The PDK used here is ASAP7 with modified .lib files: the timing, capacitance and power values were changed, while the .lef, .gds and wire RC files are unchanged. All results below are for the modified .lib, and differ from what the original PDK gives.

`config.mk`:
```
export PLATFORM = asap7
export DESIGN_NAME = uart_tx_arbiter
export DESIGN_NICKNAME = d
export VERILOG_FILES = /design/src/rtl/uart_tx_arbiter.sv
export SDC_FILE = /design/constraint.sdc
export NUM_CORES = 1
export LEC_CHECK = 0
export ABC_AREA = 1
export BC_NLDM_LIB_FILES = /design/modified/asap7sc7p5t_AO_RVT_FF_nldm_211120.lib /design/modified/asap7sc7p5t_INVBUF_RVT_FF_nldm_220122.lib /design/modified/asap7sc7p5t_OA_RVT_FF_nldm_211120.lib /design/modified/asap7sc7p5t_SIMPLE_RVT_FF_nldm_211120.lib /design/modified/asap7sc7p5t_SEQ_RVT_FF_nldm_220123.lib
export BUFFER_PORTS_ARGS = -buffer_cell BUFx2_ASAP7_75t_R
export CORE_MARGIN = 1
export CORE_UTILIZATION = 50
export CORNER = BC
export CTS_CLUSTER_SIZE = 30
export DETAILED_ROUTE_END_ITERATION = 12
export GPL_TIMING_DRIVEN = 0
export HOLD_SLACK_MARGIN = 10.0
export PLACE_DENSITY = 0.86
export REMOVE_ABC_BUFFERS = 1
export SETUP_SLACK_MARGIN = 20.0
export SYNTH_ARGS = -nofsm -noshare
export SYNTH_HDL_FRONTEND = slang
export SYNTH_SLANG_ARGS = --single-unit
```
`constraint.sdc`:
```
# times in ps, capacitances in fF
create_clock -name clk_main -period 460 [get_ports clk_main]
set_input_delay 23 -clock clk_main [delete_from_list [all_inputs] [get_ports clk_main]]
set_output_delay 23 -clock clk_main [all_outputs]
set_load 1 [all_outputs]
```
`src/rtl/uart_tx_arbiter.sv`:
```
// Round-robin arbiter sharing the UART TX FIFO write port between NUM_REQ byte streams.
// Optional header byte per grant enabled by defining UART_ARB_HDR_EN.
module uart_tx_arbiter #(
  parameter int NUM_REQ   = 4,
  parameter int MAX_BURST = 8,
  parameter int GW        = (NUM_REQ > 2) ? $clog2(NUM_REQ) : 1,
  parameter int CW        = $clog2(MAX_BURST + 1)
) (
  input  logic                 clk_main,
  input  logic                 reset,
  input  logic [NUM_REQ-1:0]   req_valid,
  input  logic [8*NUM_REQ-1:0] req_data,
  input  logic [NUM_REQ-1:0]   req_last,
  output logic [NUM_REQ-1:0]   req_ready,
  output logic                 fifo_wr_en,
  output logic [7:0]           fifo_wr_data,
  input  logic                 fifo_full,
  output logic [GW-1:0]        grant_id,
  output logic                 grant_active,
  output logic [CW-1:0]        burst_cnt
);

  localparam logic [1:0] S_IDLE = 2'd0;
  localparam logic [1:0] S_XFER = 2'd1;
`ifdef UART_ARB_HDR_EN
  localparam logic [1:0] S_HDR  = 2'd2;
`endif

  logic [1:0]    state;
  logic [GW-1:0] rr_ptr;

  logic [7:0]    data_arr [NUM_REQ];
  logic          g_valid;
  logic          g_last;
  logic [7:0]    g_data;
  logic          xfer_wr;
  logic [CW-1:0] burst_cnt_nxt;
  logic          burst_end;

  logic          arb_found;
  logic [GW-1:0] arb_idx;
  logic [31:0]   idx_wide;
  logic [GW-1:0] cand;

  always_comb begin
    for (int unsigned i = 0; i < NUM_REQ; i++) begin
      data_arr[i] = req_data[8*i +: 8];
    end
  end

  assign g_valid = req_valid[grant_id];
  assign g_last  = req_last[grant_id];
  assign g_data  = data_arr[grant_id];

  // Search starts one past the last grantee so it ends up with lowest priority.
  always_comb begin
    arb_found = 1'b0;
    arb_idx   = '0;
    idx_wide  = '0;
    cand      = '0;
    for (int unsigned i = 1; i <= NUM_REQ; i++) begin
      idx_wide = (32'(rr_ptr) + 32'(i)) % 32'(NUM_REQ);
      cand     = idx_wide[GW-1:0];
      if (!arb_found && req_valid[cand]) begin
        arb_found = 1'b1;
        arb_idx   = cand;
      end
    end
  end

  always_comb begin
    req_ready    = '0;
    fifo_wr_en   = 1'b0;
    fifo_wr_data = '0;
    case (state)
      S_XFER: begin
        req_ready[grant_id] = g_valid & ~fifo_full;
        fifo_wr_en          = g_valid & ~fifo_full;
        fifo_wr_data        = g_data;
      end
`ifdef UART_ARB_HDR_EN
      S_HDR: begin
        fifo_wr_en   = ~fifo_full;
        fifo_wr_data = 8'hA0 | 8'(grant_id);
      end
`endif
      default: ;
    endcase
  end

  assign xfer_wr       = (state == S_XFER) & g_valid & ~fifo_full;
  assign burst_cnt_nxt = burst_cnt + CW'(1);
  // A stall only ends the burst when the FIFO could have taken a byte.
  assign burst_end     = (xfer_wr & (g_last | (burst_cnt_nxt == CW'(MAX_BURST)))) |
                         (~g_valid & ~fifo_full);
  assign grant_active  = (state != S_IDLE);

  always_ff @(posedge clk_main or negedge reset) begin
    if (!reset) begin
      state     <= S_IDLE;
      grant_id  <= '0;
      rr_ptr    <= GW'(NUM_REQ - 1);
      burst_cnt <= '0;
    end else begin
      case (state)
        S_IDLE: begin
          if (arb_found) begin
            grant_id  <= arb_idx;
            burst_cnt <= '0;
`ifdef UART_ARB_HDR_EN
            state     <= S_HDR;
`else
            state     <= S_XFER;
`endif
          end
        end
`ifdef UART_ARB_HDR_EN
        S_HDR: begin
          if (!fifo_full) state <= S_XFER;
        end
`endif
        S_XFER: begin
          if (xfer_wr) burst_cnt <= burst_cnt_nxt;
          if (burst_end) begin
            state  <= S_IDLE;
            rr_ptr <= grant_id;
          end
        end
        default: state <= S_IDLE;
      endcase
    end
  end

endmodule

```
`asap7_excerpts/config.mk`:
```
# Some lines of asap7/config.mk
# The design's config.mk overrides what is set with ?=.
export DONT_USE_CELLS          = *x1p*_ASAP7* *xp*_ASAP7*
export DONT_USE_CELLS          += SDF* ICG*
export IO_PLACER_H             ?= M4
export IO_PLACER_V             ?= M5
export PLACE_DENSITY ?= 0.60
export MIN_ROUTING_LAYER       ?= M2
export MIN_CLK_ROUTING_LAYER   ?= M4
export MAX_ROUTING_LAYER       ?= M7
```
`asap7_excerpts/tech.lef`:
```
# Some lines of asap7/lef/asap7_tech_1x_201209.lef
LAYER M1
  TYPE ROUTING ;
  DIRECTION VERTICAL ;
  PITCH 0.036 ;
  WIDTH 0.018 ;
END M1
LAYER M2
  TYPE ROUTING ;
  DIRECTION HORIZONTAL ;
  WIDTH 0.018 ;
  PITCH 0.045 0.036 ;
END M2
LAYER M3
  TYPE ROUTING ;
  DIRECTION VERTICAL ;
  PITCH 0.036 ;
  WIDTH 0.018 ;
END M3
LAYER M4
  TYPE ROUTING ;
  DIRECTION HORIZONTAL ;
  PITCH 0.048 ;
  WIDTH 0.024 ;
END M4
LAYER M5
  TYPE ROUTING ;
  DIRECTION VERTICAL ;
  PITCH 0.048 ;
  WIDTH 0.024 ;
END M5
LAYER M6
  TYPE ROUTING ;
  DIRECTION HORIZONTAL ;
  PITCH 0.064 ;
  WIDTH 0.032 ;
END M6
LAYER M7
  TYPE ROUTING ;
  DIRECTION VERTICAL ;
  PITCH 0.064 ;
  WIDTH 0.032 ;
  TYPE ROUTING ;
  DIRECTION VERTICAL ;
END M7
# Some lines of asap7/lef/asap7sc7p5t_28_R_1x_220121a.lef
SITE asap7sc7p5t
  CLASS CORE ;
  SIZE 0.054 BY 0.270 ;
END asap7sc7p5t
```
`asap7_excerpts/setRC.tcl`:
```
# Some lines of asap7/setRC.tcl
# Resistance in kohm and capacitance in fF, per um of wire. Final timing uses extracted values instead.
set_layer_rc -layer M2 -resistance 4.62311E-02 -capacitance 1.84542E-01
set_layer_rc -layer M3 -resistance 3.63251E-02 -capacitance 1.53955E-01
set_layer_rc -layer M4 -resistance 2.03083E-02 -capacitance 1.89434E-01
set_layer_rc -layer M5 -resistance 1.93005E-02 -capacitance 1.71593E-01
set_layer_rc -layer M6 -resistance 1.18619E-02 -capacitance 1.76146E-01
set_layer_rc -layer M7 -resistance 1.25311E-02 -capacitance 1.47030E-01
set_wire_rc -signal -resistance 3.23151E-02 -capacitance 1.73323E-01
set_wire_rc -clock -resistance 5.13971E-02 -capacitance 1.44549E-01
```
`asap7_excerpts/modified/cells.lib`:
```
/* modified .lib: these are not the original PDK's values */
/* An excerpt, not the whole library; the values are the modified ones that the flow read. Cells:
   for some kinds of gate, the type with the most total area after synthesis of run 1. It also
   covers part of the worst setup path after layout of run 1. Delay tables are given for some arcs
   of that path, cut to the rows and columns near its slews and loads. Further tables are examples,
   with their first few index points only. All files have the units and conditions of the first.
   Other cells, attributes and tables are omitted. */
/* /design/modified/asap7sc7p5t_AO_RVT_FF_nldm_211120.lib (modified) */
library (asap7sc7p5t_AO_RVT_FF_nldm_211120) {
  delay_model : table_lookup;
  capacitive_load_unit (1,ff);
  leakage_power_unit : "1pW";
  time_unit : "1ps";
  voltage_unit : "1V";
  nom_voltage : 0.77;
  lu_table_template (delay_template_7x7_x1) {
    variable_1 : input_net_transition;
    variable_2 : total_output_net_capacitance;
  }
  cell (AOI22x1_ASAP7_75t_R) {
    area : 0.1458;
    leakage_power () {
      value : 150.925;
    }
    pin (Y) {
      direction : output;
      function : "(!A1 * !B1) + (!A1 * !B2) + (!A2 * !B1) + (!A2 * !B2)";
      timing () {
        related_pin : "A1";
        timing_sense : negative_unate;
        timing_type : combinational;
        cell_rise (delay_template_7x7_x1) {
          index_1 ("5, 10");
          index_2 ("0.72, 1.44");
          values ( \
            "17.1575, 20.8003", \
            "20.0934, 23.7185" \
          );
        }
      }
    }
    pin (A1) {
      direction : input;
      capacitance : 1.25886;
    }
    pin (A2) {
      direction : input;
      capacitance : 1.40171;
    }
    pin (B1) {
      direction : input;
      capacitance : 1.15835;
    }
    pin (B2) {
      direction : input;
      capacitance : 1.31099;
    }
  }
}
/* /design/modified/asap7sc7p5t_INVBUF_RVT_FF_nldm_220122.lib (modified) */
library (asap7sc7p5t_INVBUF_RVT_FF_nldm_211120) {
  lu_table_template (delay_template_7x7_x1) {
    variable_1 : input_net_transition;
    variable_2 : total_output_net_capacitance;
  }
  cell (BUFx12f_ASAP7_75t_R) {
    area : 0.26244;
    leakage_power () {
      value : 709.73;
    }
    pin (Y) {
      direction : output;
      function : "A";
    }
    pin (A) {
      direction : input;
      capacitance : 2.47166;
    }
  }
  cell (BUFx2_ASAP7_75t_R) {
    area : 0.0729;
    pin (Y) {
      direction : output;
      function : "A";
      timing () {
        related_pin : "A";
        timing_sense : positive_unate;
        timing_type : combinational;
        cell_fall (delay_template_7x7_x1) {
          index_1 ("10, 20");
          index_2 ("1.44, 2.88");
          values ( \
            "18.1899, 20.8666", \
            "21.9719, 24.6591" \
          );
        }
      }
    }
    pin (A) {
      direction : input;
      capacitance : 0.54819;
    }
  }
  cell (INVx1_ASAP7_75t_R) {
    area : 0.04374;
    leakage_power () {
      value : 48.5981;
    }
    pin (Y) {
      direction : output;
      function : "!A";
    }
    pin (A) {
      direction : input;
      capacitance : 0.834134;
    }
  }
  cell (INVx6_ASAP7_75t_R) {
    area : 0.11664;
    pin (Y) {
      direction : output;
      function : "!A";
      timing () {
        related_pin : "A";
        timing_sense : negative_unate;
        timing_type : combinational;
        cell_rise (delay_template_7x7_x1) {
          index_1 ("80, 160, 320");
          index_2 ("5.76, 11.52");
          values ( \
            "21.0755, 29.1549", \
            "28.8298, 39.4502", \
            "40.2283, 54.1962" \
          );
        }
      }
    }
    pin (A) {
      direction : input;
      capacitance : 4.71717;
    }
  }
}
/* /design/modified/asap7sc7p5t_OA_RVT_FF_nldm_211120.lib (modified) */
library (asap7sc7p5t_OA_RVT_FF_nldm_211120) {
  lu_table_template (delay_template_7x7_x1) {
    variable_1 : input_net_transition;
    variable_2 : total_output_net_capacitance;
  }
  cell (OA21x2_ASAP7_75t_R) {
    area : 0.10206;
    leakage_power () {
      value : 253.361;
    }
    pin (Y) {
      direction : output;
      function : "(A1 * B) + (A2 * B)";
      timing () {
        related_pin : "A1";
        timing_sense : positive_unate;
        timing_type : combinational;
        cell_rise (delay_template_7x7_x1) {
          index_1 ("5, 10, 20");
          index_2 ("1.44, 2.88, 5.76");
          values ( \
            "29.8244, 34.6499, 42.9157", \
            "32.6112, 37.4379, 45.6972", \
            "37.9542, 42.7312, 50.9737" \
          );
        }
      }
    }
    pin (A1) {
      direction : input;
      capacitance : 0.772946;
    }
    pin (A2) {
      direction : input;
      capacitance : 0.810612;
    }
    pin (B) {
      direction : input;
      capacitance : 0.795401;
    }
  }
}
/* /design/modified/asap7sc7p5t_SIMPLE_RVT_FF_nldm_211120.lib (modified) */
library (asap7sc7p5t_SIMPLE_RVT_FF_nldm_250407) {
  lu_table_template (delay_template_7x7) {
    variable_1 : input_net_transition;
    variable_2 : total_output_net_capacitance;
  }
  power_lut_template (power_template_7x7) {
    variable_1 : input_transition_time;
    variable_2 : total_output_net_capacitance;
  }
  cell (AND2x2_ASAP7_75t_R) {
    area : 0.08748;
    cell_leakage_power : 106.926;
    leakage_power () {
      value : 106.926;
    }
    pin (Y) {
      direction : output;
      function : "(A * B)";
      timing () {
        related_pin : "A";
        timing_sense : positive_unate;
        timing_type : combinational;
        cell_fall (delay_template_7x7) {
          index_1 ("20, 40");
          index_2 ("1.44, 2.88");
          values ( \
            "34.4793, 38.4072", \
            "43.642, 47.7432" \
          );
        }
      }
    }
    pin (A) {
      direction : input;
      capacitance : 0.52594;
    }
    pin (B) {
      direction : input;
      capacitance : 0.53662;
    }
  }
  cell (NAND2x1_ASAP7_75t_R) {
    area : 0.08748;
    cell_leakage_power : 143.855;
    leakage_power () {
      value : 143.855;
    }
    pin (Y) {
      direction : output;
      function : "(!A) + (!B)";
      internal_power () {
        related_pin : "B";
        rise_power (power_template_7x7) {
          index_1 ("5, 10, 20");
          index_2 ("0.72, 1.44");
          values ( \
            "0.248632, 0.271836", \
            "0.226767, 0.246899", \
            "0.219037, 0.231081" \
          );
        }
      }
    }
    pin (A) {
      direction : input;
      capacitance : 1.21925;
    }
    pin (B) {
      direction : input;
      capacitance : 1.22102;
    }
  }
  cell (NAND2x2_ASAP7_75t_R) {
    area : 0.1458;
    pin (Y) {
      direction : output;
      function : "(!A) + (!B)";
      timing () {
        related_pin : "A";
        timing_sense : negative_unate;
        timing_type : combinational;
        cell_fall (delay_template_7x7) {
          index_1 ("20, 40, 80");
          index_2 ("1.44, 2.88");
          values ( \
            "8.38607, 10.5458", \
            "9.81764, 12.5704", \
            "10.9084, 14.6316" \
          );
        }
      }
    }
    pin (A) {
      direction : input;
      capacitance : 2.37197;
    }
    pin (B) {
      direction : input;
      capacitance : 2.51059;
    }
  }
  cell (NOR2x1_ASAP7_75t_R) {
    area : 0.08748;
    cell_leakage_power : 58.2586;
    leakage_power () {
      value : 58.2586;
    }
    pin (Y) {
      direction : output;
      function : "(!A * !B)";
      internal_power () {
        related_pin : "B";
        rise_power (power_template_7x7) {
          index_1 ("5, 10, 20");
          index_2 ("0.72, 1.44");
          values ( \
            "0.664366, 0.679719", \
            "0.647295, 0.660028", \
            "0.644279, 0.650739" \
          );
        }
      }
    }
    pin (A) {
      direction : input;
      capacitance : 0.904235;
    }
    pin (B) {
      direction : input;
      capacitance : 0.916478;
    }
  }
  cell (NOR2x2_ASAP7_75t_R) {
    area : 0.1458;
    pin (Y) {
      direction : output;
      function : "(!A * !B)";
      timing () {
        related_pin : "B";
        timing_sense : negative_unate;
        timing_type : combinational;
        cell_fall (delay_template_7x7) {
          index_1 ("20, 40");
          index_2 ("5.76, 11.52, 23.04");
          values ( \
            "19.6835, 28.3487, 45.253", \
            "25.1661, 35.9045, 53.2701" \
          );
        }
      }
    }
    pin (A) {
      direction : input;
      capacitance : 1.7499;
    }
    pin (B) {
      direction : input;
      capacitance : 1.84806;
    }
  }
  cell (TIEHIx1_ASAP7_75t_R) {
    area : 0.04374;
    cell_leakage_power : 0.977276;
    leakage_power () {
      value : 0.977276;
    }
    pin (H) {
      direction : output;
      function : "1";
    }
  }
  cell (XNOR2x2_ASAP7_75t_R) {
    area : 0.16038;
    cell_leakage_power : 209.936;
    leakage_power () {
      value : 209.936;
    }
    pin (Y) {
      direction : output;
      function : "(A * B) + (!A * !B)";
      timing () {
        related_pin : "A";
        timing_sense : non_unate;
        timing_type : combinational;
        cell_rise (delay_template_7x7) {
          index_1 ("5, 10, 20");
          index_2 ("1.44, 2.88");
          values ( \
            "36.4941, 40.4848", \
            "38.5276, 42.5278", \
            "42.0867, 46.0817" \
          );
        }
      }
    }
    pin (A) {
      direction : input;
      capacitance : 1.16882;
    }
    pin (B) {
      direction : input;
      capacitance : 1.09549;
    }
  }
}
/* /design/modified/asap7sc7p5t_SEQ_RVT_FF_nldm_220123.lib (modified) */
library (asap7sc7p5t_SEQ_RVT_FF_nldm_220123) {
  lu_table_template (delay_template_7x7) {
    variable_1 : input_net_transition;
    variable_2 : total_output_net_capacitance;
  }
  power_lut_template (passive_power_template_7x1) {
    variable_1 : input_transition_time;
  }
  cell (DFFASRHQNx1_ASAP7_75t_R) {
    area : 0.37908;
    leakage_power () {
      value : 240.245;
    }
    pin (QN) {
      direction : output;
      function : "IQN";
      timing () {
        related_pin : "CLK";
        timing_sense : non_unate;
        timing_type : rising_edge;
        cell_fall (delay_template_7x7) {
          index_1 ("5, 10, 20");
          index_2 ("5.76, 11.52, 23.04, 46.08");
          values ( \
            "68.2318, 87.0301, 120.587, 185.436", \
            "70.0891, 88.8867, 122.414, 187.24", \
            "73.4833, 92.2776, 125.799, 190.585" \
          );
        }
      }
    }
    pin (CLK) {
      direction : input;
      capacitance : 0.452837;
      internal_power () {
        when : "(!D * !RESETN * !SETN * !QN)";
        rise_power (passive_power_template_7x1) {
          index_1 ("5, 10, 20");
          values ( \
            "0.47499, 0.468117, 0.46146" \
          );
        }
      }
    }
    pin (D) {
      direction : input;
      capacitance : 0.561086;
    }
    pin (RESETN) {
      direction : input;
      capacitance : 0.722618;
    }
    pin (SETN) {
      direction : input;
      capacitance : 1.04801;
    }
    ff (IQN,IQNN) {
      clear : "!SETN";
      clocked_on : "CLK";
      next_state : "!D";
      preset : "!RESETN";
    }
  }
}
```
Results with the modified .lib:
-- Word level (Yosys, flattened, before mapping)
Index checks and enable logic that the tools add are counted.
- add/subtract/negate cells: 5
- magnitude comparators: 7
- eq/ne operators: 5
- muxes and demuxes: 34
- bitwise logic cells: 11
- reductions and logical operators: 14
- operator list (kind ; count):
    2-to-1 mux 8 bit ; 3
    binary-select mux 8 bit (select 2 bit) ; 1
    < comparator 2 x 3 -> 1 bit, second input constant ; 5
    binary-select mux 1 bit (select 2 bit) ; 6
    2-to-1 mux 1 bit ; 12
    2-to-1 mux 2 bit ; 6
    2-to-1 mux 4 bit ; 3
    one-hot mux 4 bit (2 select lines) ; 1
    inequality test 2 bit, second input constant ; 3
    AND reduction 2 bit ; 3
    bitwise AND 1 bit ; 5
    adder 2 x 1 -> 2 bit, second input constant ; 2
    adder 2 bit, second input constant ; 2
    adder 4 x 1 -> 4 bit, second input constant ; 1
    bitwise AND 4 bit ; 1
    == test 4 bit, second input constant ; 1
    logical AND 1 bit ; 4
    one-hot mux 2 bit (2 select lines) ; 1
    nonzero test 2 bit ; 2
    >= comparator 3 bit, second input constant ; 1
    zero test 1 bit ; 3
    NOT 2 -> 3 bit ; 1
    AND reduction 3 bit ; 1
    demux 1 bit (select 2 bit) ; 1
    5 further kinds ; 7
- flip-flop bits (word level): 10
- input port bits: 43
- output and inout bits: 20
- word-level logic and storage cells: 80

-- Depth between registers and ports, before layout
Gate-level depths: netlist of run 1.
- depth in word-level cells: 15
- mapped depth: 11
- depth with buffers taken out: 10

-- Worst setup path before layout of run 1
Ideal clock, no wire load.
- path type: register -> register
- from: reg rr_ptr[0]
- to: reg burst_cnt[1]
- setup time: 18.2 ps
- arrival time: 227.8 ps
- data required time: 441.8 ps
- path slack: 214.0 ps
- stages on the path, launching flop included: 11
- cells stage by stage: DFFASRHQNx1 > BUFx12f > NAND2x2 > NAND2x1 > NAND2x2 > NOR2x2 > NOR2x2 > INVx3 > NAND2x1 > NAND2x1 > NAND2x1
- longest elaborated chain between the ends: 15
- elaborated cells between the ends (all ways): 24
- classes of those cells: add/sub: 4; eq/ne: 1; mux: 12; reduce/logical: 7
- ends and longest elaborated chain (element ; RTL line ; text):
    start, declared ; 30 ; logic [GW-1:0] rr_ptr;
    start signal, assigned ; 102 ; rr_ptr <= GW'(NUM_REQ - 1);
    start signal, assigned ; 126 ; rr_ptr <= grant_id;
    adder 2 x 1 -> 2 bit ; 62 ; idx_wide = (32'(rr_ptr) + 32'(i)) % 32'(NUM_REQ);
    binary-select mux 1 bit (select 2 bit) ; 64 ; if (!arb_found && req_valid[cand]) begin
    2-to-1 mux 1 bit (not written as such) ; 64 ;
    2-to-1 mux 1 bit ; 64 ;
    zero test 1 bit ; 64 ;
    logical AND 1 bit ; 64 ;
    2-to-1 mux 1 bit ; 64 ;
    zero test 1 bit ; 64 ;
    logical AND 1 bit ; 64 ;
    2-to-1 mux 1 bit ; 64 ;
    zero test 1 bit ; 64 ;
    logical AND 1 bit ; 64 ;
    2-to-1 mux 1 bit (*) ; 64 ;
    inequality test 2 bit (no source line) (*) ; n/a ;
    AND reduction 3 bit (no source line) (*) ; n/a ;
    end signal, assigned ; 123 ; if (xfer_wr) burst_cnt <= burst_cnt_nxt;
    end, declared ; 20 ; output logic [CW-1:0] burst_cnt
Mark *: on every way between the ends. The rest lies on a longest branch, timed or not. The select of a mux whose other input is x is not followed.
A chain may end at the register's enable or synchronous reset.

-- Worst setup path in the final report of run 1
- from: reg grant_id[1]
- to: out req_ready[1]
- longest elaborated chain between the ends: 6
- elaborated cells between the ends (all ways): 10
- classes of those cells: order compare: 2; mux: 5; bitwise: 2; reduce/logical: 1
- ends and longest elaborated chain (element ; RTL line ; text):
    start, declared ; 18 ; output logic [GW-1:0] grant_id,
    start signal, assigned ; 108 ; grant_id <= arb_idx;
    < comparator 2 x 3 -> 1 bit (not written as such) / >= comparator 2 x 1 -> 1 bit (equally long branches) ; 77 ; req_ready[grant_id] = g_valid & ~fifo_full;
    logical AND 1 bit (not written as such) ; 77 ;
    2-to-1 mux 1 bit (not written as such) ; 77 ;
    demux 1 bit (select 2 bit) ; 77 ;
    bitwise AND 4 bit (no source line) (*) ; n/a ;
    2-to-1 mux 4 bit (*) ; 75 ; case (state)
    end, declared ; 14 ; output logic [NUM_REQ-1:0] req_ready,
Marks and branches as above.

-- Use of the excerpt's cells after synthesis of run 1
- instances and area (cell ; count ; area (sq um)):
    NAND2x1 ; 43 ; 3.762
    DFFASRHQNx1 ; 9 ; 3.412
    NOR2x1 ; 33 ; 2.887
    AOI22x1 ; 16 ; 2.333
    NOR2x2 ; 11 ; 1.604
    NAND2x2 ; 10 ; 1.458
    BUFx12f ; 4 ; 1.050
    INVx1 ; 14 ; 0.612
    AND2x2 ; 3 ; 0.262
    XNOR2x2 ; 1 ; 0.160
    BUFx2 ; 2 ; 0.146
    INVx6 ; 1 ; 0.117
    OA21x2 ; 1 ; 0.102
    TIEHIx1 ; 1 ; 0.044
    other types (9) ; 34 ; 4.564
    all cells ; 183 ; 22.512

-- Slew, load and delay along the final worst setup path of run 1
With extracted wires. A load is pins plus wire; the timer also models wire resistance, so a delay can differ from the table's value at that load.
- path type: register -> output
- launch clock arrival: 33.9 ps
- arcs (cell ; timing arc ; edges ; wire delay to the input (ps) ; input slew (ps) ; output load (fF) ; arc delay (ps) ; arrival at the output (ps)):
    DFFASRHQNx1 ; CLK->QN ; rise->fall ; 0.0 ; 14.7 ; 15.73 ; 101.4 ; 135.3
    INVx6 ; A->Y ; fall->rise ; 1.0 ; 111.4 ; 5.46 ; 23.4 ; 159.6
    NOR2x2 ; B->Y ; rise->fall ; 1.0 ; 30.2 ; 16.68 ; 38.9 ; 199.6
    NAND2x2 ; B->Y ; fall->rise ; 1.3 ; 86.6 ; 4.04 ; 30.0 ; 230.9
    NAND2x2 ; A->Y ; rise->fall ; 0.3 ; 35.1 ; 2.45 ; 11.2 ; 242.3
    NOR3x2 ; A->Y ; fall->rise ; 0.2 ; 14.0 ; 1.91 ; 11.9 ; 254.4
    NOR2x2 ; B->Y ; rise->fall ; 0.2 ; 23.6 ; 7.48 ; 22.8 ; 277.4
    AND2x2 ; A->Y ; fall->fall ; 0.7 ; 36.6 ; 0.69 ; 39.9 ; 318.0
    BUFx2 ; A->Y ; fall->fall ; 0.1 ; 14.1 ; 1.19 ; 19.3 ; 337.3
- arrival time: 337.4 ps
- data required time: 437.0 ps
- path slack: 99.6 ps

Results with the modified .lib:
==> metrics.txt, run 1 <==
# port buffers=62; Final Cell Area=around 28 µm²; WL M4=between 40 and 50 µm; Clock Latency Late Sink=between 30 and 40 ps; pin count of the biggest net entering global routing=13; Slew Viols, Final=0; P_leak=about 25 nW; Min-Delay Path Class=in2async; most area-consuming cells after synthesis=NAND2x1 (17%), DFFASRHQNx1 (15%), NOR2x1 (13%), AOI22x1 (10%), NOR2x2 (7.1%); first-pass GRT wire length=slightly above 700 µm; Detail Placement HPWL=between 300 and 400 µm; PwrDens=a little over 20000 mW/mm²; CTS clock-pin slew for the worst setup and hold paths=15 ps; placed instance area=27.6 µm²; cell chain of the critical path=INVx6 -> NOR2x2 -> NAND2x2 -> NAND2x2 -> NOR3x2 -> NOR2x2 -> AND2x2 -> BUFx2; crit-path max cell delay=slightly above 100 ps; die height=between 8 and 9 µm; Top Metal Used=M5; Top FF cell, synth=DFFASRHQNx1; Final TNS setup=0 ps; final count of hold timing violations=0; Worst R2R Start=rr_ptr[0]; Crit-path slowest cell=DFFASRHQNx1; share of cells above drive strength 1=0.415; Critical path origin=grant_id[1]; maximum clock path buffer count=2; number of global-route vias before repair=1716; crit share post-route=0.784; number of CTS-inserted buffers=3; vias after detailed routing=approximately 1.7k; Max Cap Viol=0; Buf+Inv Stages, Crit Path=2; Final ANT Viol Nets=0; clk_skew=roughly 1.6 ps; Pre-antenna DRT Iters=2; critical path endpoint category=output pin; post-layout min period=360 ps; Arr. time, crit path=about 340 ps; global route overflow=0; Horiz. Die Dim=approximately 8.7 µm; Iteration-0 DRC Markers=28; FFs w/ async S/R, synth=1.00; Avg Synthesized Cell Area=around 0.12 µm²; Rel. slew slack=0.552; final setup fails=0; Yosys top cell by area=NAND2x1; synth warn=1; Critical Path Fanout Max=11; critical path data required time=437 ps; Die Area=between 70 and 80 µm²; Initial Utilization=0.523; GR Util All Layers=0.0723; WL M3=roughly 190 µm; distinct cell type count after synthesis=23; clock root cell=BUFx2; WP depth=8; Max Clk Rate=roughly 2.8 GHz; register area share after synthesis=0.152; PostCTS Resize Cnt=0; Worst R2R End=burst_cnt[3]; Worst Tran Pin Value=~140 ps; top-count cell post-synth=NAND2x1; #FFs+latches synth=9; Reg2Reg Setup Slack=~130 ps; Cell Rows=24; clock sinks=9; Worst Setup EP=req_ready[1]; maximum vdd drop=about 0.0037 V; status=finished clean; GPL Wtd Cong=about 0.52; DR WL/cell=1.39 µm; core area=43.0 µm²; reg2reg path depth=10; n_diodes=0; Mapped Cells=183; Post-Synthesis Cell Area=22.5 µm²; post-DR vias/cell=~5.6; final net count=just under 300; critical path's top delay family=simple AND/OR/NAND/NOR gates; crit start category=register; IO Pins=63; Synth top area share=0.167; Routed WL=between 400 and 500 µm; kind of critical path=reg2out; H-tree depth=1; M2 Wirelength=about 150 µm; CTS tree=built; RSZ-0062 raised after global routing=no; hold_ws=13.6 ps; top cells by count, synth=NAND2x1 (43), NOR2x1 (33), AOI22x1 (16); Area Growth Syn to Fin=24.5%; # DRC=0
[layer usage]
metal | track usage | up-vias
M1 | - | 707
M2 | 0.146 | 839
M3 | 0.129 | 95
M4 | 0.0405 | 34
M5 | 0.0407 | 0
M6 | 0 | 0
M7 | 0 | -
[worst register-to-register path: cells and delay by family (launching register included)]
family                 cells  stage delay (ps)
AND/OR/NAND/NOR            8              171
flip-flops                 1              109
buffers and inverters      2               34
[power by group]
group	total [mW]	switching [mW]	internal, mW
Clock	0.0265	0.00957	0.0169
Combinational	0.424	0.236	0.188
Sequential	0.119	0.0499	0.0689
Total	0.569	0.295	0.274
[logic make-up (layout without fill, tap and decap cells)]
kind of cell              Yosys count  count (layout)  share of synthesized area
DFF                                 9               9                      0.152
AOI/OAI and AO/OA                  26              26                      0.155
other                               1               9                    0.00194
xor gates and xnor gates            2               2                     0.0142
and+or+nand+nor                   117             117                      0.569
buffers and inverters              28              90                      0.108
[worst min path at each step]
stage          cells past startpoint            to   from  slack [ps]
5_1_grt                            3  burst_cnt[0]  reset          14
3_5_place_dp                       1   grant_id[1]  reset          26
6_report                           3  burst_cnt[2]  reset          14
3_3_place_gp                       1  burst_cnt[0]  reset          26
4_1_cts                            3  burst_cnt[0]  reset          13
2_1_floorplan                      0     rr_ptr[0]  reset          -8
[through the flow]
stage / setup WS, ps / cells / power (mW) / utilization
floorplan: 157 / 185 / 0.454 / -
global placement: 138 / 295 / 0.542 / 0.641
detailed placement: 133 / 295 / 0.546 / 0.641
CTS: 99.9 / 301 / 0.573 / 0.651
global route: 88.5 / 301 / 0.593 / 0.651
finish: 99.6 / 301 / 0.569 / 0.651
[registers in the layout, indices dropped and copies added, names as in the netlist]
name,flops
burst_cnt,4
rr_ptr,2
grant_id,2
state,1
[cell usage in the layout (no fill, tap or decap), drive strengths merged]
| cell type | n |
|---|---|
| AND2 | 4 |
| AOI21 | 9 |
| AOI22 | 16 |
| BUF | 68 |
| DFFASRHQN | 9 |
| INV | 22 |
| NAND2 | 53 |
| NAND3 | 7 |
| NOR2 | 44 |
| NOR3 | 9 |
| OA21 | 1 |
| TIEHI | 9 |
| XNOR2 | 1 |
| XOR2 | 1 |
[area by class of cell]
cell class	instances	area (µm²)
inverter	22	1.24
tie	9	0.394
clock buffer	4	0.292
multi-input combinational	145	16.6
fill	267	15.0
timing repair buffer	64	4.67
tap	48	1.40
sequential	9	3.41
[repair_timing]
action / in CTS / in global routing
setup buffers: 0 / 0
endpoints found under the hold margin: 9 / 0
hold buffers: 2 / 0
Note: power is estimated with default switching activity, not from simulation.
==> run 2, diff against run 1 <==
--- a/config.mk
+++ b/config.mk
@@ -9,13 +9,13 @@
 export BC_NLDM_LIB_FILES = /design/modified/asap7sc7p5t_AO_RVT_FF_nldm_211120.lib /design/modified/asap7sc7p5t_INVBUF_RVT_FF_nldm_220122.lib /design/modified/asap7sc7p5t_OA_RVT_FF_nldm_211120.lib /design/modified/asap7sc7p5t_SIMPLE_RVT_FF_nldm_211120.lib /design/modified/asap7sc7p5t_SEQ_RVT_FF_nldm_220123.lib
 export BUFFER_PORTS_ARGS = -buffer_cell BUFx2_ASAP7_75t_R
 export CORE_MARGIN = 1
-export CORE_UTILIZATION = 50
+export CORE_UTILIZATION = 47
 export CORNER = BC
 export CTS_CLUSTER_SIZE = 30
 export DETAILED_ROUTE_END_ITERATION = 12
 export GPL_TIMING_DRIVEN = 0
 export HOLD_SLACK_MARGIN = 10.0
-export PLACE_DENSITY = 0.86
+export PLACE_DENSITY = 0.85
 export REMOVE_ABC_BUFFERS = 1
 export SETUP_SLACK_MARGIN = 20.0
 export SYNTH_ARGS = -nofsm -noshare
==> constraint.sdc (replaced) <==
# times in ps, capacitances in fF
create_clock -name clk_main -period 300 [get_ports clk_main]
set_input_delay 15 -clock clk_main [delete_from_list [all_inputs] [get_ports clk_main]]
set_output_delay 15 -clock clk_main [all_outputs]
set_load 1 [all_outputs]
Results with the modified .lib:
==> metrics.txt, run 2 (synthesis gave the netlist of run 1 again) <==
number of CTS-inserted buffers=3 (unchanged); status=finished clean; critical path's top delay family=simple AND/OR/NAND/NOR gates; clock root cell=BUFx2; Routed WL=504 µm (+20%); Horiz. Die Dim=8.92 µm (+2.4%); final setup fails=0 (unchanged); post-layout min period=around 270 ps; Final Cell Area=30.4 µm² (+8.6%); CP most frequent cell=NAND2x2; Arr. time, crit path=259 ps (-79 ps); number of global-route vias before repair=1875 (+9.3%); n_diodes=0 (unchanged); Initial Utilization=0.486 (-0.0367); # port buffers=62 (unchanged); maximum clock path buffer count=2 (unchanged); first-pass GRT wire length=805 µm (+12%); # DRC=0 (unchanged); CTS tree=built; die height=8.92 µm (+2.4%); critical path endpoint category=output pin; GPL Wtd Cong=0.523 (about the same); Critical Path Fanout Max=8 (-3); post-DR vias/cell=5.62 (+1.0%); Min-Delay Path Class=in2async; Reg with most FFs=burst_cnt; Detail Placement HPWL=390 µm (+5.1%); placed instance area=27.6 µm² (+0.21%); crit start category=register; crit share post-route=0.913; pin count of the biggest net entering global routing=12 (-1); commonest non-fill, non-tap cell in the layout=BUFx2; vias after detailed routing=1838 (+9.7%); Area Growth Syn to Fin=35.2%; Slew Viols, Final=0 (unchanged); final net count=321 (+8.1%); Max Cap Viol=0 (unchanged); Cell Count, Final, Fillers Out=327 (+8.6%); clk_skew=1.98 ps (+0.413 ps); PwrDens=32500 mW/mm² (+60%); P_leak=27.7 nW (+11%); most frequent cells in the layout=BUFx2 (69), NAND2x1 (43), NOR2x1 (34); final count of hold timing violations=0 (unchanged); crit-path max cell delay=58 ps (-43 ps); maximum vdd drop=0.00536 V (+45%); clock sinks=9 (unchanged); share of cells above drive strength 1=0.462 (+0.0471); Worst Tran Pin Value=66.4 ps (-77.1 ps); Pre-antenna DRT Iters=3 (+1); critical path data required time=285 ps (-152 ps); Final ANT Viol Nets=0 (unchanged); Largest regs=burst_cnt (4), grant_id (2), rr_ptr (2); kind of critical path=reg2out; reg2reg path depth=9 (-1); Buf+Inv Stages, Crit Path=3 (+1); Reg2Reg Setup Slack=36 ps (-95 ps); Iteration-0 DRC Markers=5 (-82%); Crit-path slowest cell=DFFASRHQNx1; DR WL/cell=1.54 µm (+11%); Rel. slew slack=0.793 (+0.241); Worst R2R End=state[0]; Cell Rows=25 (+4.2%); GR Util All Layers=0.0795 (+0.00727); CTS clock-pin slew for the worst setup and hold paths=15 ps (about the same); Worst R2R Start=grant_id[0]; core area=46.3 µm² (+7.6%); Clock Latency Late Sink=35 ps (about the same); Die Area=79.6 µm² (+4.9%); global route overflow=0 (unchanged); IO Pins=63 (unchanged); Max Clk Rate=around 3.7 GHz; Post-Place Cells=297 (+0.68%); cell chain of the critical path=BUFx3 -> NAND2x2 -> INVx5 -> NAND2x2 -> NAND2x2 -> NOR3x2 -> NOR2x2 -> AND2x2 -> BUFx2; H-tree depth=1 (unchanged); max reg flops=4 (unchanged); RSZ-0062 raised after global routing=no
## run 2: repair_timing
action                                  in CTS  in global routing
pin swaps                                    2                  9
endpoints found under the setup margin      22                 14
cloned                                       0                  1
resized for setup                            3                  1
endpoints found under the hold margin        9                  0
setup buffers                               11                 11
hold buffers                                 3                  0
## run 2: layout make-up
cell class,instances,area [µm²]
flip-flops and latches,9,3.41
well taps,50,1.46
clock buffers,4,0.292
repair buffers,87,6.87
multi-input cells,146,16.8
tie cells,9,0.394
inverters,22,1.24
fillers,241,15.9
## run 2: metrics by stage
step	util	hold slack (ps)	power (mW)	setup TNS (ps)	setup WS, ps
floorplan	-	-16.2	0.696	-6.78	-3.39
global placement	0.597	18.1	0.831	-113	-23.1
detailed placement	0.597	17.9	0.838	-132	-26.2
CTS	0.634	19.0	0.933	0	20.2
global route	0.657	20.9	1.02	0	17.9
finish	0.657	18.5	0.988	0	26.1
## run 2: routing by layer
| metal | share of wire | wire [µm] | global-route usage | vias up |
|---|---|---|---|---|
| M1 | - | - | - | 756 |
| M2 | 0.31 | 154 | 0.145 | 927 |
| M3 | 0.51 | 258 | 0.164 | 112 |
| M4 | 0.11 | 53 | 0.0331 | 43 |
| M5 | 0.073 | 37 | 0.0467 | 0 |
| M6 | 0 | 0 | 0 | 0 |
| M7 | 0 | 0 | 0 | - |
## run 2: how the worst max path moves through the flow
stage	startpoint	to	cells past startpoint
final	grant_id[0]	req_ready[2]	9
after global routing	grant_id[0]	req_ready[2]	9
after CTS	grant_id[0]	fifo_wr_data[2]	6
after detailed placement	rr_ptr[0]	burst_cnt[3]	10
after global placement	rr_ptr[0]	burst_cnt[3]	10
after floorplan	rr_ptr[0]	burst_cnt[1]	10
## run 2: worst min-delay path, stage by stage
cell	delay, ps
BUFx2	12
BUFx2	14
BUFx2	14
BUFx2	26
## run 2: report_power, final
group	switching, mW	leakage, nW	internal (mW)
Clock	0.0148	0.237	0.0259
Sequential	0.0279	1.29	0.105
Combinational	0.439	26.2	0.375
Total	0.482	27.7	0.507
==> run 3, diff against run 2 <==
--- a/config.mk
+++ b/config.mk
@@ -16,6 +16,7 @@
 export GPL_TIMING_DRIVEN = 0
 export HOLD_SLACK_MARGIN = 10.0
 export PLACE_DENSITY = 0.85
+export RECOVER_POWER = 50
 export REMOVE_ABC_BUFFERS = 1
 export SETUP_SLACK_MARGIN = 20.0
 export SYNTH_ARGS = -nofsm -noshare
Results with the modified .lib:
==> metrics.txt, run 3 (synthesis gave the netlist of run 1 again) <==
kind of critical path=reg2out; Critical path origin=grant_id[1]; Final ANT Viol Nets=0 (unchanged); WP depth=6 (-3); final setup fails=0 (unchanged); # DRC=0 (unchanged); Arr. time, crit path=266 ps (+7 ps); GPL Wtd Cong=0.523 (unchanged); pin count of the biggest net entering global routing=12 (unchanged); Pre-antenna DRT Iters=3 (unchanged); Iteration-0 DRC Markers=6 (+1); Switching Share=0.490 (+0.00242); Crit-path slowest cell=DFFASRHQNx1; Worst Setup EP=fifo_wr_data[6]; number of CTS-inserted buffers=3 (unchanged); maximum vdd drop=0.00535 V (-0.12%); # port buffers=62 (unchanged); H-tree depth=1 (unchanged); core area=46.3 µm² (unchanged); crit share post-route=0.936 (+0.0229); Worst Tran Pin Value=66.5 ps (+0.132 ps); clock root cell=BUFx2; WL M4=53 µm (unchanged); IO Pins=63 (unchanged); Die Area=79.6 µm² (unchanged); final net count=321 (unchanged); CTS tree=built; critical path's top delay family=buffers and inverters; Total Power=980 µW (-0.90%); clk_skew=1.99 ps (+0.0104 ps); combinational share of power=0.823 (about the same); P_leak=27.4 nW (-0.94%); Routed WL=505 µm (+0.20%); hold_ws=18.2 ps (-0.238 ps); Largest regs=burst_cnt (4), grant_id (2), rr_ptr (2); n_diodes=0 (unchanged); power share of the clock group=0.042 (about the same); WL M3=259 µm (+0.39%); commonest non-fill, non-tap cell in the layout=BUFx2; M2 Wirelength=155 µm (+0.65%); reg2reg path depth=9 (unchanged); Worst R2R Start=grant_id[1]; Max Cap Viol=0 (unchanged); Cell Rows=25 (unchanged); Clock Latency Late Sink=35 ps (about the same); Initial Utilization=0.486 (unchanged); Layout Utilization=0.654 (-0.00346); Reg2Reg Setup Slack=29 ps (-7 ps); CTS clock-pin slew for the worst setup and hold paths=15 ps (about the same); DR WL/cell=1.54 µm (+0.20%); Buf+Inv Stages, Crit Path=3 (unchanged); post-DR vias/cell=5.55 (-1.3%); CP most frequent cell=BUFx2; vias after detailed routing=1815 (-1.3%); die height=8.92 µm (unchanged); most frequent cells in the layout=BUFx2 (71), NAND2x1 (43), NOR2x1 (35); maximum clock path buffer count=2 (unchanged); critical path endpoint category=output pin; share of cells above drive strength 1=0.455 (-0.00722); first-pass GRT wire length=805 µm (unchanged); GR Util All Layers=0.0795 (unchanged); Critical Path Fanout Max=5 (-3); final count of hold timing violations=0 (unchanged); crit-path max cell delay=47 ps (-11 ps); Detail Placement HPWL=390 µm (unchanged); Rel. slew slack=0.792 (about the same); Reg power frac=0.135 (about the same); Worst R2R End=state[0]; critical path data required time=285 ps (about the same); Slew Viols, Final=0 (unchanged); PwrDens=32400 mW/mm² (-0.37%); Area Growth Syn to Fin=34.5%; Final TNS setup=0 ps (unchanged); cell chain of the critical path=BUFx2 -> BUFx3 -> NOR2x1 -> AOI22x1 -> AOI21x1 -> BUFx2; NetSw=480 µW (-0.41%); number of global-route vias before repair=1875 (unchanged); global route overflow=0 (unchanged); status=finished clean; RSZ-0062 raised after global routing=no; max reg flops=4 (unchanged); Reg with most FFs=burst_cnt; crit start category=register; Cell Int Power=500 µW (-1.4%); post-layout min period=281 ps (+6.87 ps); Max Clk Rate=3.56 GHz (-2.4%); Min-Delay Path Class=in2async; clock sinks=9 (unchanged); Horiz. Die Dim=8.92 µm (unchanged)
[run 3: cell types whose count changed in the layout (fill, tap and decap cells not counted)]
cell    change
BUFx2       +2
BUFx3       -1
BUFx6f      -1
INVx1       +1
INVx2       -1
NOR2x1      +1
NOR2x2      -1
[run 3: tightest hold or removal path, stage by stage]
cell and delay, ps:
BUFx2 12, BUFx2 14, BUFx2 14, BUFx2 26
[run 3: worst min path at each step]
stage                         to  slack, ps  startpoint  cells past startpoint
floorplan              rr_ptr[0]        -16       reset                      0
global placement    burst_cnt[2]         18       reset                      1
detailed placement  burst_cnt[2]         18       reset                      1
CTS                 burst_cnt[2]         19       reset                      4
global route        burst_cnt[3]         21       reset                      4
finish              burst_cnt[2]         18       reset                      4
[run 3: power groups by stage]
stage	combinational (mW)	clock [mW]	sequential, mW
5_1_grt	0.837	0.0423	0.134
3_3_place_gp	0.648	0	0.183
4_1_cts	0.757	0.0409	0.135
2_1_floorplan	0.520	0	0.176
3_5_place_dp	0.654	0	0.184
6_report	0.806	0.0408	0.132
[run 3: repair_timing]
action	CTS	global route
gates resized for setup	3	1
pin swaps	2	9
cloned	0	1
setup buffers	11	11
setup endpoints to repair	22	14
hold buffers	3	0
hold endpoints to repair	9	0
[run 3: stage by stage]
| stage | instance area [µm²] | std cells | setup slack, ps |
|---|---|---|---|
| 2_1_floorplan | 21.7 | 185 | -3.39 |
| 3_3_place_gp | 27.6 | 297 | -23.1 |
| 3_5_place_dp | 27.6 | 297 | -26.2 |
| 4_1_cts | 29.3 | 315 | 20.2 |
| 5_1_grt | 30.3 | 327 | 9.19 |
| 6_report | 30.3 | 327 | 19.2 |
[run 3: metal layers]
metal / up-vias / GRT usage / share of wire
M6: 0 / 0 / 0
M4: 42 / 0.0331 / 0.10
M5: 0 / 0.0467 / 0.071
M1: 756 / - / -
M3: 108 / 0.164 / 0.51
M2: 909 / 0.145 / 0.31
M7: - / 0 / 0
[run 3: area by class of cell]
class | count | area (µm²)
Fill cell | 243 | 16.0
Tie cell | 9 | 0.394
Tap cell | 50 | 1.46
Inverter | 22 | 1.22
Timing Repair Buffer | 87 | 6.78
Multi-Input combinational cell | 146 | 16.7
Sequential cell | 9 | 3.41
Clock buffer | 4 | 0.292
